[config.mk]
export PLATFORM = ihp-sg13g2
export DESIGN_NAME = rv_fetch_ctrl
export DESIGN_NICKNAME = d
export VERILOG_FILES = /design/src/rtl/rv_fetch_ctrl.sv
export SDC_FILE = /design/constraint.sdc
export NUM_CORES = 1
export LEC_CHECK = 0
export ABC_AREA = 0
export BUFFER_PORTS_ARGS = -buffer_cell sg13g2_buf_2
export CAP_MARGIN = 0
export CORE_ASPECT_RATIO = 0.9
export CORE_MARGIN = 20
export CORE_UTILIZATION = 30
export CTS_CLUSTER_SIZE = 6
export DETAILED_ROUTE_END_ITERATION = 10
export GPL_TIMING_DRIVEN = 0
export REMOVE_ABC_BUFFERS = 1
export SLEW_MARGIN = 20
export SYNTH_ARGS = -nofsm -noshare
export SYNTH_HDL_FRONTEND = slang
export SYNTH_SLANG_ARGS = --single-unit
[constraint.sdc]
create_clock -name clk -period 2.45 [get_ports clk]
set_input_delay 0.245 -clock clk [delete_from_list [all_inputs] [get_ports clk]]
set_output_delay 0.245 -clock clk [all_outputs]
set_load 0.05 [all_outputs]
[src/rtl/rv_fetch_ctrl.sv]
// rtl/rv_fetch_ctrl.sv - instruction fetch controller with fetch buffer, redirect flush and fault halt
//
// Purpose: holds the byte PC, addresses a word-indexed combinational
// instruction memory, buffers fetched words in a small FIFO and hands them
// to decode over a valid/ready handshake.
//
// Ports:
//   clk            rising-edge clock
//   reset_n        asynchronous active-low reset
//   fetch_en_i     run request from the core
//   redirect_i     one-cycle taken branch/jump strobe
//   redirect_pc_i  redirect target byte address
//   imem_addr_o    word index into instruction memory
//   imem_rdata_i   combinational instruction memory read data
//   instr_valid_o  FIFO head valid
//   instr_o        FIFO head instruction (0 when empty)
//   instr_pc_o     FIFO head byte PC (0 when empty)
//   instr_ready_i  decode accepts the head entry
//   fault_o        sticky fetch fault
//   fault_pc_o     offending byte PC
module rv_fetch_ctrl #(
   parameter logic [31:0] RESET_PC   = 32'h0000_0000,
   parameter int          IMEM_WORDS = 1024,
   parameter int          FIFO_DEPTH = 2
) (
   input  logic        clk,
   input  logic        reset_n,
   input  logic        fetch_en_i,
   input  logic        redirect_i,
   input  logic [31:0] redirect_pc_i,
   output logic [31:0] imem_addr_o,
   input  logic [31:0] imem_rdata_i,
   output logic        instr_valid_o,
   output logic [31:0] instr_o,
   output logic [31:0] instr_pc_o,
   input  logic        instr_ready_i,
   output logic        fault_o,
   output logic [31:0] fault_pc_o
);

   localparam int             PTR_W      = $clog2(FIFO_DEPTH);
   localparam logic [31:0]    IMEM_BYTES = 32'(IMEM_WORDS * 4);
   localparam logic [PTR_W:0] DEPTH_C    = (PTR_W + 1)'(FIFO_DEPTH);

   typedef enum logic [1:0] {
      IDLE  = 2'd0,
      FETCH = 2'd1,
      HALT  = 2'd2
   } state_t;

   state_t state, state_nxt;

   logic [31:0]    pc;
   logic [31:0]    fifo_instr [FIFO_DEPTH];
   logic [31:0]    fifo_pc    [FIFO_DEPTH];
   logic [PTR_W-1:0] wr_ptr, rd_ptr;
   logic [PTR_W:0]   count;

   logic full, pop, push, redir_act, redir_bad, overrun;

   assign full          = (count == DEPTH_C);
   assign instr_valid_o = (count != '0);
   assign pop           = instr_valid_o & instr_ready_i;
   assign redir_bad     = (redirect_pc_i[1:0] != 2'b00) || (redirect_pc_i >= IMEM_BYTES);
   assign imem_addr_o   = {2'b00, pc[31:2]};
   assign instr_o       = instr_valid_o ? fifo_instr[rd_ptr] : 32'h0;
   assign instr_pc_o    = instr_valid_o ? fifo_pc[rd_ptr]    : 32'h0;

   // State register
   always_ff @(posedge clk or negedge reset_n) begin
      if (!reset_n) state <= IDLE;
      else          state <= state_nxt;
   end

   // Next-state logic: a redirect overrides every other transition
   always_comb begin
      state_nxt = state;
      case (state)
         IDLE: begin
            if (redirect_i) begin
               if (redir_bad) state_nxt = HALT;
            end else if (fetch_en_i) begin
               state_nxt = FETCH;
            end
         end
         FETCH: begin
            if (redirect_i) begin
               if (redir_bad) state_nxt = HALT;
            end else if (overrun) begin
               state_nxt = HALT;
            end else if (!fetch_en_i) begin
               state_nxt = IDLE;
            end
         end
         default: state_nxt = state;
      endcase
   end

   // Per-state control strobes; HALT ignores redirects and never pushes
   always_comb begin
      redir_act = 1'b0;
      overrun   = 1'b0;
      push      = 1'b0;
      case (state)
         IDLE: redir_act = redirect_i;
         FETCH: begin
            redir_act = redirect_i;
            // pc reaching the end means the last word was already pushed
            overrun   = !redirect_i && (pc >= IMEM_BYTES);
            push      = !redirect_i && !overrun && (!full || pop);
         end
         default: ;
      endcase
   end

   // PC, FIFO bookkeeping and fault capture
   always_ff @(posedge clk or negedge reset_n) begin
      if (!reset_n) begin
         pc         <= RESET_PC;
         wr_ptr     <= '0;
         rd_ptr     <= '0;
         count      <= '0;
         fault_o    <= 1'b0;
         fault_pc_o <= 32'h0;
      end else if (redir_act) begin
         // Flush discards everything, including whatever a same-cycle pop left
         pc     <= redirect_pc_i;
         wr_ptr <= '0;
         rd_ptr <= '0;
         count  <= '0;
         if (redir_bad) begin
            fault_o    <= 1'b1;
            fault_pc_o <= redirect_pc_i;
         end
      end else begin
         if (overrun) begin
            fault_o    <= 1'b1;
            fault_pc_o <= pc;
         end
         if (push) begin
            pc     <= pc + 32'd4;
            wr_ptr <= wr_ptr + PTR_W'(1);
         end
         if (pop) rd_ptr <= rd_ptr + PTR_W'(1);
         case ({push, pop})
            2'b10:   count <= count + (PTR_W + 1)'(1);
            2'b01:   count <= count - (PTR_W + 1)'(1);
            default: count <= count;
         endcase
      end
   end

   // Buffer storage needs no reset; outputs are gated by count
   always_ff @(posedge clk) begin
      if (push) begin
         fifo_instr[wr_ptr] <= imem_rdata_i;
         fifo_pc[wr_ptr]    <= pc;
      end
   end

endmodule

==> results of run 1 <==
==> logic make-up (layout without fill, tap and decap cells) <==
group | count (synthesis) | in the layout
muxes | 130 | 130
buffers and inverters | 114 | 370
AOI/OAI and AO/OA | 90 | 90
and+or+nand+nor | 285 | 285
DFF | 199 | 199
other | 2 | 130
xor gates and xnor gates | 5 | 5
==> report_power, final <==
group,internal [mW],switching (mW)
clock,1.95,1.02
combinational,0.561,1.22
sequential,5.02,0.268
==> metrics by stage <==
| stage | setup TNS (ns) | total power [mW] |
|---|---|---|
| floorplan | 0 | 6.46 |
| global placement | -159.38 | 7.09 |
| detailed placement | -6.81 | 7.12 |
| CTS | 0 | 10.1 |
| global route | 0 | 10.4 |
| finish | 0 | 10.0 |
==> worst paths after layout <==
kind,start,to,cells after the start
max in group asynchronous,reset_n,fault_pc_o[30],4
min in group asynchronous,reset_n,pc[19],2
hold reg to reg,fifo_pc[0][24],fifo_pc[0][24],1
hold / removal,redirect_pc_i[4],pc[4],3
setup reg to reg,pc[31],fifo_instr[1][19],9
setup / recovery,pc[31],fifo_instr[1][19],9
==> metal layers <==
layer / global-route usage (%) / vias to the layer above / wire length (µm)
Metal2: 14.3 / 3100 / 18300
Metal1: - / 3567 / -
Metal3: 11.5 / 58 / 18400
Metal5: 0 / - / 0
Metal4: 0 / 0 / 359
==> what timing repair did <==
item | in CTS | in global routing
setup endpoints to repair | 36 | 16
gates cloned | 0 | 0
pin swaps | 1 | 1
resized for setup | 4 | 1
setup buffers | 1 | 2
==> sequential cells by signal, indices dropped and copies added (netlist names) <==
register,cells
fault_pc_o,32
count,2
fifo_instr,64
rd_ptr,1
fault_o,1
wr_ptr,1
pc,32
state,2
fifo_pc,64
==> layout by cell type (no fill, tap or decap), drive strengths merged <==
master,n
nand2b,69
a21o,1
a21oi,69
a22oi,1
dfrbpq,199
buf,337
nand3b,8
nand4,19
xnor2,4
nor4,17
mux2,130
tiehi,128
and2,6
a221oi,11
nor2b,42
tielo,2
and3,2
nor2,24
nand2,84
nand3,8
and4,2
o21ai,8
nor3,4
inv,33
xor2,1
==> area by class of cell <==
class | instances | area (µm²)
fillers | 3374 | 33800
flip-flops and latches | 199 | 9750
multi-input cells | 510 | 5890
repair buffers | 288 | 2450
clock buffers | 49 | 1500
tie cells | 130 | 943
inverters | 26 | 142
clock inverters | 7 | 38.1
==> critical path, stage by stage (launching register included) <==
cell	delay [ns]
sg13g2_dfrbpq_1	0.23
sg13g2_nor4_2	0.18
sg13g2_nand4_1	0.21
sg13g2_nor4_2	0.27
sg13g2_and2_2	0.18
sg13g2_buf_2	0.16
sg13g2_buf_2	0.20
sg13g2_buf_1	0.23
sg13g2_buf_2	0.22
sg13g2_mux2_1	0.20
==> run summary, run 1 <==
=====================================================================================
Pre-CTS setup slack                                                         -0.625 ns
Hold Violations, Final                                                              0
Drt wl/cell                                                                   30.6 µm
Number of diodes added for antenna fixing                                           0
Post-route insts no fill                                                         1209
Library cell occupying the most area in the post-synthesis netlist       sg13g2_dfrbpq_1
Effective utilization at floorplan                                              30.7%
Total congestion overflow after global routing                                      0
Violations in the final reports                                          max-fanout violations
Status                                                                   complete, but fails checks
Biggest area contributors in the synthesized netlist                     sg13g2_dfrbpq_1, sg13g2_mux2_1, sg13g2_a21oi_1, sg13g2_nand2b_1, sg13g2_nand2_1
Max-slew violation count                                                            0
IO Pins                                                                           199
CTS clk-pin slew, worst paths                                                 0.03 ns
CTS sink count                                                                    199
Number of global-route vias before repair                                        7495
Mux contribution to synthesized area                                            14.1%
RSZ-0062 raised after global routing                                            false
PwrDens                                                                    485 nW/µm²
Number of DRC violations after detailed routing                                     0
Setup violations, final                                                             0
Antenna violations before repair                                                    0
Placer Congestion                                                               0.583
Cell area reported after detailed placement                                 19200 µm²
Final cell area excluding filler cells                                      20700 µm²
Die width                                                                      289 µm
Maximum number of pins on one net before global-route repair                       17
Cell area after synthesis                                                   16700 µm²
Area Overhead vs Synth                                                          23.7%
Area of the die                                                             76400 µm²
Total clock buffers created by CTS                                                 49
Final WS setup                                                               0.253 ns
Layout cell share with drive strength beyond 1                                  21.3%
Xor and xnor area share after synthesis                                        0.433%
Proportion of synthesized chip area in sequential cells                         58.2%
Main combinational cell family by area after synthesis                   simple AND/OR/NAND/NOR gates
Worst setup SP type                                                              flop
Final cell utilization of the core                                              38.0%
Crit path time final                                                          2.20 ns
Number of antenna-violating nets in the routed design                               0
Via count                                                                        6725
Type of the tightest min-delay check                                     primary input to flop
Core region area                                                            54500 µm²
Required time of the worst setup path                                         2.70 ns
DRC violation total after the first TritonRoute iteration                         239
Hold-fix buffer count after cts                                                     0
IO Port Bufs                                                                      196
Post-detailed-route via-to-cell ratio                                            5.56
Worst voltage drop across the vdd grid                                      0.00800 V
CP Max Fanout                                                                       8
Setup CP Type                                                            flop to flop
Placed Cells                                                                     1152
Pin slew with the least headroom to its limit                                0.309 ns
Number of well taps                                                                 0
Number of warnings printed during yosys synthesis                                   1
Worst Setup End Kind                                                             flop
CP Data Arrival Time                                                          2.45 ns
Clock skew after layout                                                    0.00685 ns
Number of maximum-capacitance constraint violations                                 0
Number of cells produced by synthesis                                             825
Smallest hold slack                                                         0.0503 ns
Top flip-flop cell by instance count after synthesis                     sg13g2_dfrbpq_1
Pleak                                                                         2230 nW
Post-synthesis sequential element count                                           199
Number of optimization iterations in the first detailed-route pass                  4
Number of buffers on the longest clock path                                         3
Post-synthesis share of cell area spent on and, or, nand and nor gates          15.4%
HPWL after detailed placement                                                28700 µm
Pins over their fanout limit                                                        1
Number of H-tree levels                                                             5
Library cells used by synthesis                                                    32
Clock insertion delay at the later pin of the skew report                     0.37 ns
Wire length of the first global-routing pass                                 55300 µm
Max Clk Rate                                                                0.455 GHz
CTS Root Cell                                                            sg13g2_buf_8
Post-synthesis area per instance                                             20.3 µm²
Number of cell rows                                                                58
Wirelength, routed                                                           37000 µm
Count leader, synth                                                      sg13g2_dfrbpq_1
Max-slew headroom at the worst pin                                              87.7%
Count of nets after finishing                                                    1273
CTS tree                                                                        built
Share of Yosys cell area claimed by the top area cell type                      58.2%
Synthesized-area fraction occupied by ao, oa, aoi and oai cells                 5.27%
Setup slack of the most critical reg-to-reg path                              0.25 ns
List of most frequent post-synthesis cells                               sg13g2_dfrbpq_1, sg13g2_mux2_1, sg13g2_nand2_1
Final period utilization                                                        89.7%
Total GRT Usage                                                                 6.40%
Die Y-Extent                                                                   264 µm
=====================================================================================
No activity file was read; power rests on OpenSTA's default activity.
==> run 2, diff against run 1 <==
- ABC_AREA: 0 -> 1
- CTS_BUF_LIST: default -> sg13g2_buf_4
- clock period: 2.45 -> 2.4 ns (I/O delays scaled with it)
==> run summary, run 2 <==
=================================================================================
Number of diodes added for antenna fixing                                       0   unchanged
Number of cell rows                                                            59   +1.7%
Area of the die                                                         77500 µm²   +1.5%
Final period utilization                                                    90.4%   +0.72 points
Wire length of the first global-routing pass                             57800 µm   +4.6%
Total congestion overflow after global routing                                  0   unchanged
Number of DRC violations after detailed routing                                 0   unchanged
Top flip-flop cell by instance count after synthesis                 sg13g2_dfrbpq_1
PwrDens                                                                408 nW/µm²   -16%
Crit path time final                                                      2.17 ns   -0.0275 ns
Total GRT Usage                                                             6.53%   +0.13 points
Number of cells produced by synthesis                                        1067   +29%
IO Port Bufs                                                                  196   unchanged
HPWL after detailed placement                                            30200 µm   +5.3%
Cell area after synthesis                                               17000 µm²   +1.8%
Most frequent cells in the layout                                    sg13g2_buf_2, sg13g2_dfrbpq_1, sg13g2_o21ai_1
Layout cell share with drive strength beyond 1                              19.9%   -1.4 points
Setup violations, final                                                         0   unchanged
Pleak                                                                     2300 nW   +3.1%
DRC violation total after the first TritonRoute iteration                     251   +5.0%
Fillers                                                                      3598   +6.6%
Antenna violations before repair                                                0   unchanged
Placer Congestion                                                           0.577   -0.96%
Library cells used by synthesis                                                27   -16%
Status                                                               complete, but fails checks
Final WS setup                                                           0.230 ns   -0.0225 ns
IO Pins                                                                       199   unchanged
Area of combinational cells with multiple inputs                         5220 µm²   -11%
Library cell occupying the most area in the post-synthesis netlist   sg13g2_dfrbpq_1
Pre-CTS setup slack                                                    -0.0217 ns   +0.603 ns
Core region area                                                        56000 µm²   +2.7%
Required time of the worst setup path                                     2.67 ns   -0.03 ns
Post-synthesis area per instance                                         16.0 µm²   -21%
Post-detailed-route via-to-cell ratio                                        5.23   -6.1%
Wirelength, routed                                                       38500 µm   +4.0%
Number of antenna-violating nets in the routed design                           0   unchanged
CTS sink count                                                                199   unchanged
CTS tree                                                                    built
Biggest registers after layout                                       fifo_instr: 64 flops, fifo_pc: 64 flops
Number of warnings printed during yosys synthesis                               1   unchanged
Via count                                                                    7838   +17%
Worst Setup End Kind                                                         flop
Worst voltage drop across the vdd grid                                  0.00394 V   -51%
Number of maximum-capacitance constraint violations                             0   unchanged
Drt wl/cell                                                               25.7 µm   -16%
Hold Violations, Final                                                          0   unchanged
Violations in the final reports                                      max-fanout violations
Type of the tightest min-delay check                                 primary input to flop
Setup_tns                                                                    0 ns   unchanged
Biggest area contributors in the synthesized netlist                 sg13g2_dfrbpq_1, sg13g2_o21ai_1, sg13g2_a21oi_1, sg13g2_inv_1, sg13g2_nand2_1
Max Clk Rate                                                            0.461 GHz   +1.3%
CTS Root Cell                                                        sg13g2_buf_4
Pins over their fanout limit                                                    1   unchanged
Setup CP Type                                                        flop to flop
Final cell area excluding filler cells                                  20800 µm²   +0.33%
Final cell utilization of the core                                          37.1%   -0.88 points
Number of buffers on the longest clock path                                     3   unchanged
Effective utilization at floorplan                                          30.4%   -0.28 points
Number of global-route vias before repair                                    8288   +11%
Clock insertion delay at the later pin of the skew report                 0.41 ns   +0.04 ns
Number of well taps                                                             0   unchanged
Proportion of synthesized chip area in sequential cells                     57.2%   -1.0 points
CTS clk-pin slew, worst paths                                             0.05 ns   +0.02 ns
CP Data Arrival Time                                                      2.44 ns   about the same
Pin slew with the least headroom to its limit                            0.257 ns   -0.0521 ns
Cell area reported after detailed placement                             19400 µm²   +1.5%
Share of Yosys cell area claimed by the top area cell type                  57.2%   -1.0 points
Count leader, synth                                                  sg13g2_dfrbpq_1
Number of H-tree levels                                                         5   unchanged
Commonest non-fill, non-tap cell in the layout                       sg13g2_buf_2
Die width                                                                  291 µm   +0.76%
Power after layout                                                        8.48 mW   -16%
Area Overhead vs Synth                                                      22.0%
List of most frequent post-synthesis cells                           sg13g2_dfrbpq_1, sg13g2_o21ai_1, sg13g2_inv_1
Sequential cell area                                                     9750 µm²   unchanged
Post-synthesis sequential element count                                       199   unchanged
Maximum number of pins on one net before global-route repair                   17   unchanged
Worst setup SP type                                                          flop
Total clock buffers created by CTS                                             49   unchanged
Setup slack of the most critical reg-to-reg path                          0.23 ns   -0.02 ns
Number of optimization iterations in the first detailed-route pass              5   +1
Max-slew violation count                                                        0   unchanged
Die Y-Extent                                                               266 µm   +0.75%
CP Max Fanout                                                                   8   unchanged
Count of nets after finishing                                                1564   +23%
Max-slew headroom at the worst pin                                          89.7%   +2.1 points
Clock skew after layout                                                 0.0141 ns   +0.00721 ns
=================================================================================
-- run 2: cell types whose count changed in the layout (fill, tap and decap cells not counted), sizes merged, moves of 64 or more --
| cell | delta |
|---|---|
| o21ai | +176 |
| inv | +144 |
| mux2 | -128 |
| nor2 | +69 |
| nand2b | -66 |
| nand2 | +64 |
-- run 2: final timing paths --
check | from | end | cells after the start
min in group asynchronous | reset_n | pc[5] | 2
hold reg to reg | fifo_pc[0][20] | fifo_pc[0][20] | 1
setup reg to reg | pc[21] | fifo_instr[1][29] | 14
hold / removal | redirect_pc_i[23] | pc[23] | 3
max in group asynchronous | reset_n | fault_pc_o[14] | 5
setup / recovery | pc[21] | fifo_instr[1][29] | 14
-- run 2: final cells by class --
class	instances	area share, %
Inverter	170	4.47
Timing Repair Buffer	344	15.4
Tie cell	130	4.54
Sequential cell	199	46.9
Clock buffer	49	3.42
Clock inverter	7	0.183
Multi-Input combinational cell	601	25.1
-- run 2: repair_timing --
| action | 4_1_cts | 5_1_grt |
|---|---|---|
| pin swaps | 0 | 1 |
| gates resized for setup | 1 | 7 |
| setup buffers | 0 | 2 |
| hold endpoints to repair | 61 | 1 |
| hold buffers | 33 | 1 |
| endpoints found under the setup margin | 9 | 29 |
-- run 2: logic make-up (layout without fill, tap and decap cells) --
family	Yosys count	count (layout)	share of synthesized area [%]
buffers and inverters	265	570	12.1
flip-flops	199	199	57.2
other	2	130	0.0852
AO/OA/AOI/OAI	304	304	16.2
multiplexers	2	2	0.213
AND/OR/NAND/NOR	295	295	14.2
-- run 2: where the power goes --
part           internal (mW)  total, mW  switching [mW]
Clock                  0.758       1.57           0.813
Combinational          0.638       2.54            1.90
Sequential              4.32       4.36          0.0451
Total                   5.71       8.48            2.76
-- run 2: layer usage --
layer	up-vias	wire [µm]	track usage (%)
Metal3	104	18700	11.5
Metal5	-	0	0
Metal1	4232	-	-
Metal4	0	713	0.124
Metal2	3502	19000	14.8
-- run 2: critical path, stage by stage (launching register included) --
cell and delay (ns):
sg13g2_dfrbpq_1 0.23, sg13g2_nor2_2 0.08, sg13g2_nand2_1 0.08, sg13g2_nor3_2 0.15, sg13g2_nand3_1 0.21, sg13g2_nor2b_2 0.15, sg13g2_inv_2 0.08, sg13g2_nor2b_2 0.08
sg13g2_buf_2 0.12, sg13g2_buf_2 0.14, sg13g2_buf_1 0.21, sg13g2_buf_2 0.19, sg13g2_buf_1 0.19, sg13g2_nand2_1 0.09, sg13g2_o21ai_1 0.05
-- run 2: metrics by stage --
| step | hold slack (ns) | cells |
|---|---|---|
| 6_report | 0.0407 | 1500 |
| 5_1_grt | 0.00257 | 1500 |
| 4_1_cts | 0.00661 | 1497 |
| 3_5_place_dp | 0.266 | 1409 |
| 3_3_place_gp | 0.264 | 1296 |
| 2_1_floorplan | 0.254 | 1100 |
==> run 3, diff against run 2 <==
- HOLD_SLACK_MARGIN: default -> 0.05
==> run summary, run 3 (synthesis results as in run 2) <==
=================================================================================
Status                                                               complete, but fails checks
Violations in the final reports                                      max-fanout violations
Number of optimization iterations in the first detailed-route pass              5   unchanged
Number of diodes added for antenna fixing                                       0   unchanged
Library cell appearing most often on the critical path               sg13g2_buf_1
Final period utilization                                                    93.1%   +2.7 points
Effective utilization at floorplan                                          30.4%   unchanged
Wirelength, routed                                                       39000 µm   +1.4%
Maximum single-stage delay on the critical path                           0.36 ns   +0.13 ns
RSZ-0062 raised after global routing                                        false
Crit path time final                                                      2.23 ns   +0.0636 ns
Slowest-stage cell, CP                                               sg13g2_dlygate4sd3_1
Setup violations, final                                                         0   unchanged
Max-slew violation count                                                        0   unchanged
Via count                                                                    7948   +1.4%
IO Port Bufs                                                                  196   unchanged
HPWL after detailed placement                                            30200 µm   unchanged
Drt wl/cell                                                               25.6 µm   -0.23%
Required time of the worst setup path                                     2.66 ns   about the same
Maximum number of pins on one net before global-route repair                   17   unchanged
Total clock buffers created by CTS                                             49   unchanged
Top routing layer in use                                                   Metal4
Type of the tightest min-delay check                                 primary input to flop
Total GRT Usage                                                             6.60%   +0.065 points
Smallest hold slack                                                     0.0943 ns   +0.0536 ns
Max Clk Rate                                                            0.448 GHz   -2.8%
Clock insertion delay at the later pin of the skew report                 0.41 ns   about the same
Number of DRC violations after detailed routing                                 0   unchanged
Number of maximum-capacitance constraint violations                             0   unchanged
Number of well taps                                                             0   unchanged
Post-detailed-route via-to-cell ratio                                        5.22   -0.19%
Area of the die                                                         77500 µm²   unchanged
DRC violation total after the first TritonRoute iteration                     261   +4.0%
Total congestion overflow after global routing                                  0   unchanged
Worst setup SP type                                                  primary input
Number of H-tree levels                                                         5   unchanged
Pleak                                                                     2280 nW   -0.63%
Cells along the critical path                                        dlygate4sd3_1, buf_2, inv_1, nor2_1, buf_1, buf_1, buf_1, buf_1, nand2_1, nand2_1, buf_1, buf_1, buf_2, buf_2, buf_1, nand2_1, o21ai_1
Number of cell rows                                                            59   unchanged
Metal2 wire length                                                       19700 µm   +3.4%
Die Y-Extent                                                               266 µm   unchanged
Most frequent cells in the layout                                    sg13g2_buf_2, sg13g2_dfrbpq_1, sg13g2_o21ai_1
Number of global-route vias before repair                                    8378   +1.1%
CTS sink count                                                                199   unchanged
Core region area                                                        56000 µm²   unchanged
Placer Congestion                                                           0.577   unchanged
Metal3 wire len                                                          18700 µm   -0.26%
CTS clk-pin slew, worst paths                                             0.05 ns   about the same
Clock skew after layout                                                 0.0152 ns   +0.00117 ns
Pins over their fanout limit                                                    1   unchanged
Metal4 layer wire length in the routed design                              638 µm   -11%
Pin slew with the least headroom to its limit                            0.263 ns   +0.00593 ns
Wire length of the first global-routing pass                             58500 µm   +1.3%
CP Data Arrival Time                                                      2.49 ns   +0.05 ns
Area Overhead vs Synth                                                      24.3%
Worst voltage drop across the vdd grid                                  0.00407 V   +3.3%
Setup CP Type                                                        primary input to flop
Post-route insts no fill                                                     1524   +1.6%
CP Max Fanout                                                                   8   unchanged
Number of antenna-violating nets in the routed design                           0   unchanged
Commonest non-fill, non-tap cell in the layout                       sg13g2_buf_2
Worst Setup End Kind                                                         flop
Placed Cells                                                                 1409   unchanged
Layout cell share with drive strength beyond 1                              19.7%   -0.25 points
IO Pins                                                                       199   unchanged
CTS tree                                                                    built
PwrDens                                                                401 nW/µm²   -1.6%
Count of nets after finishing                                                1588   +1.5%
Biggest registers after layout                                       fifo_instr: 64 flops, fifo_pc: 64 flops
Number of buffers on the longest clock path                                     3   unchanged
Hold Violations, Final                                                          0   unchanged
Die width                                                                  291 µm   unchanged
Antenna violations before repair                                                0   unchanged
CTS Root Cell                                                        sg13g2_buf_4
Max-slew headroom at the worst pin                                          89.5%   -0.24 points
=================================================================================
[run 3: area by class of cell]
cell class                      count  area (µm²)
Clock buffer                       49         711
Inverter                          170         929
Multi-Input combinational cell    601        5220
Timing Repair Buffer              368        3590
Clock inverter                      7        38.1
Tie cell                          130         943
Fill cell                        3562       34800
Sequential cell                   199        9750
[run 3: through the flow]
step	setup TNS (ns)	setup slack [ns]	total power, mW	area [µm²]	utilization [%]
3_5_place_dp	-0.106	-0.0217	6.98	19400	34.7
6_report	0	0.167	8.50	21200	37.8
5_1_grt	0	0.00306	8.88	21200	37.8
3_3_place_gp	-203.94	-1.52	6.94	18600	33.3
4_1_cts	0	0.0134	8.60	21100	37.7
2_1_floorplan	-12.23	-0.202	6.04	16800	-
[run 3: repair_timing]
action | 4_1_cts | 5_1_grt
endpoints found under the setup margin | 9 | 28
setup buffers | 0 | 2
cloned | 0 | 0
endpoints found under the hold margin | 89 | 2
pin swaps | 0 | 0
resized for setup | 1 | 8
hold buffers | 56 | 2
[run 3: power breakdown]
part           internal, mW  switching (mW)
combinational         0.659            1.91
sequential             4.32          0.0455
clock                 0.758           0.810
[run 3: worst max-delay path, delay by kind of cell]
family	cells	cell delay, ns
and+or+nand+nor	4	0.25
AOI/OAI and AO/OA	1	0.06
buffers and inverters	12	1.94
[run 3: metal layers]
layer | track usage (%) | vias to the layer above
Metal5 | 0 | -
Metal2 | 15.2 | 3559
Metal1 | - | 4278
Metal3 | 11.5 | 111
Metal4 | 0.124 | 0
[run 3: path summary, 6_finish.rpt]
path	startpoint	cells past startpoint	endpoint	slack (ns)
setup / recovery	redirect_i	17	fault_pc_o[22]	0.17
hold / removal	redirect_pc_i[15]	3	pc[15]	0.09
setup reg to reg	pc[21]	14	fifo_instr[1][29]	0.24
hold reg to reg	fifo_pc[0][20]	1	fifo_pc[0][20]	0.28
max in group asynchronous	reset_n	5	fault_pc_o[14]	1.29
min in group asynchronous	reset_n	2	pc[5]	0.28
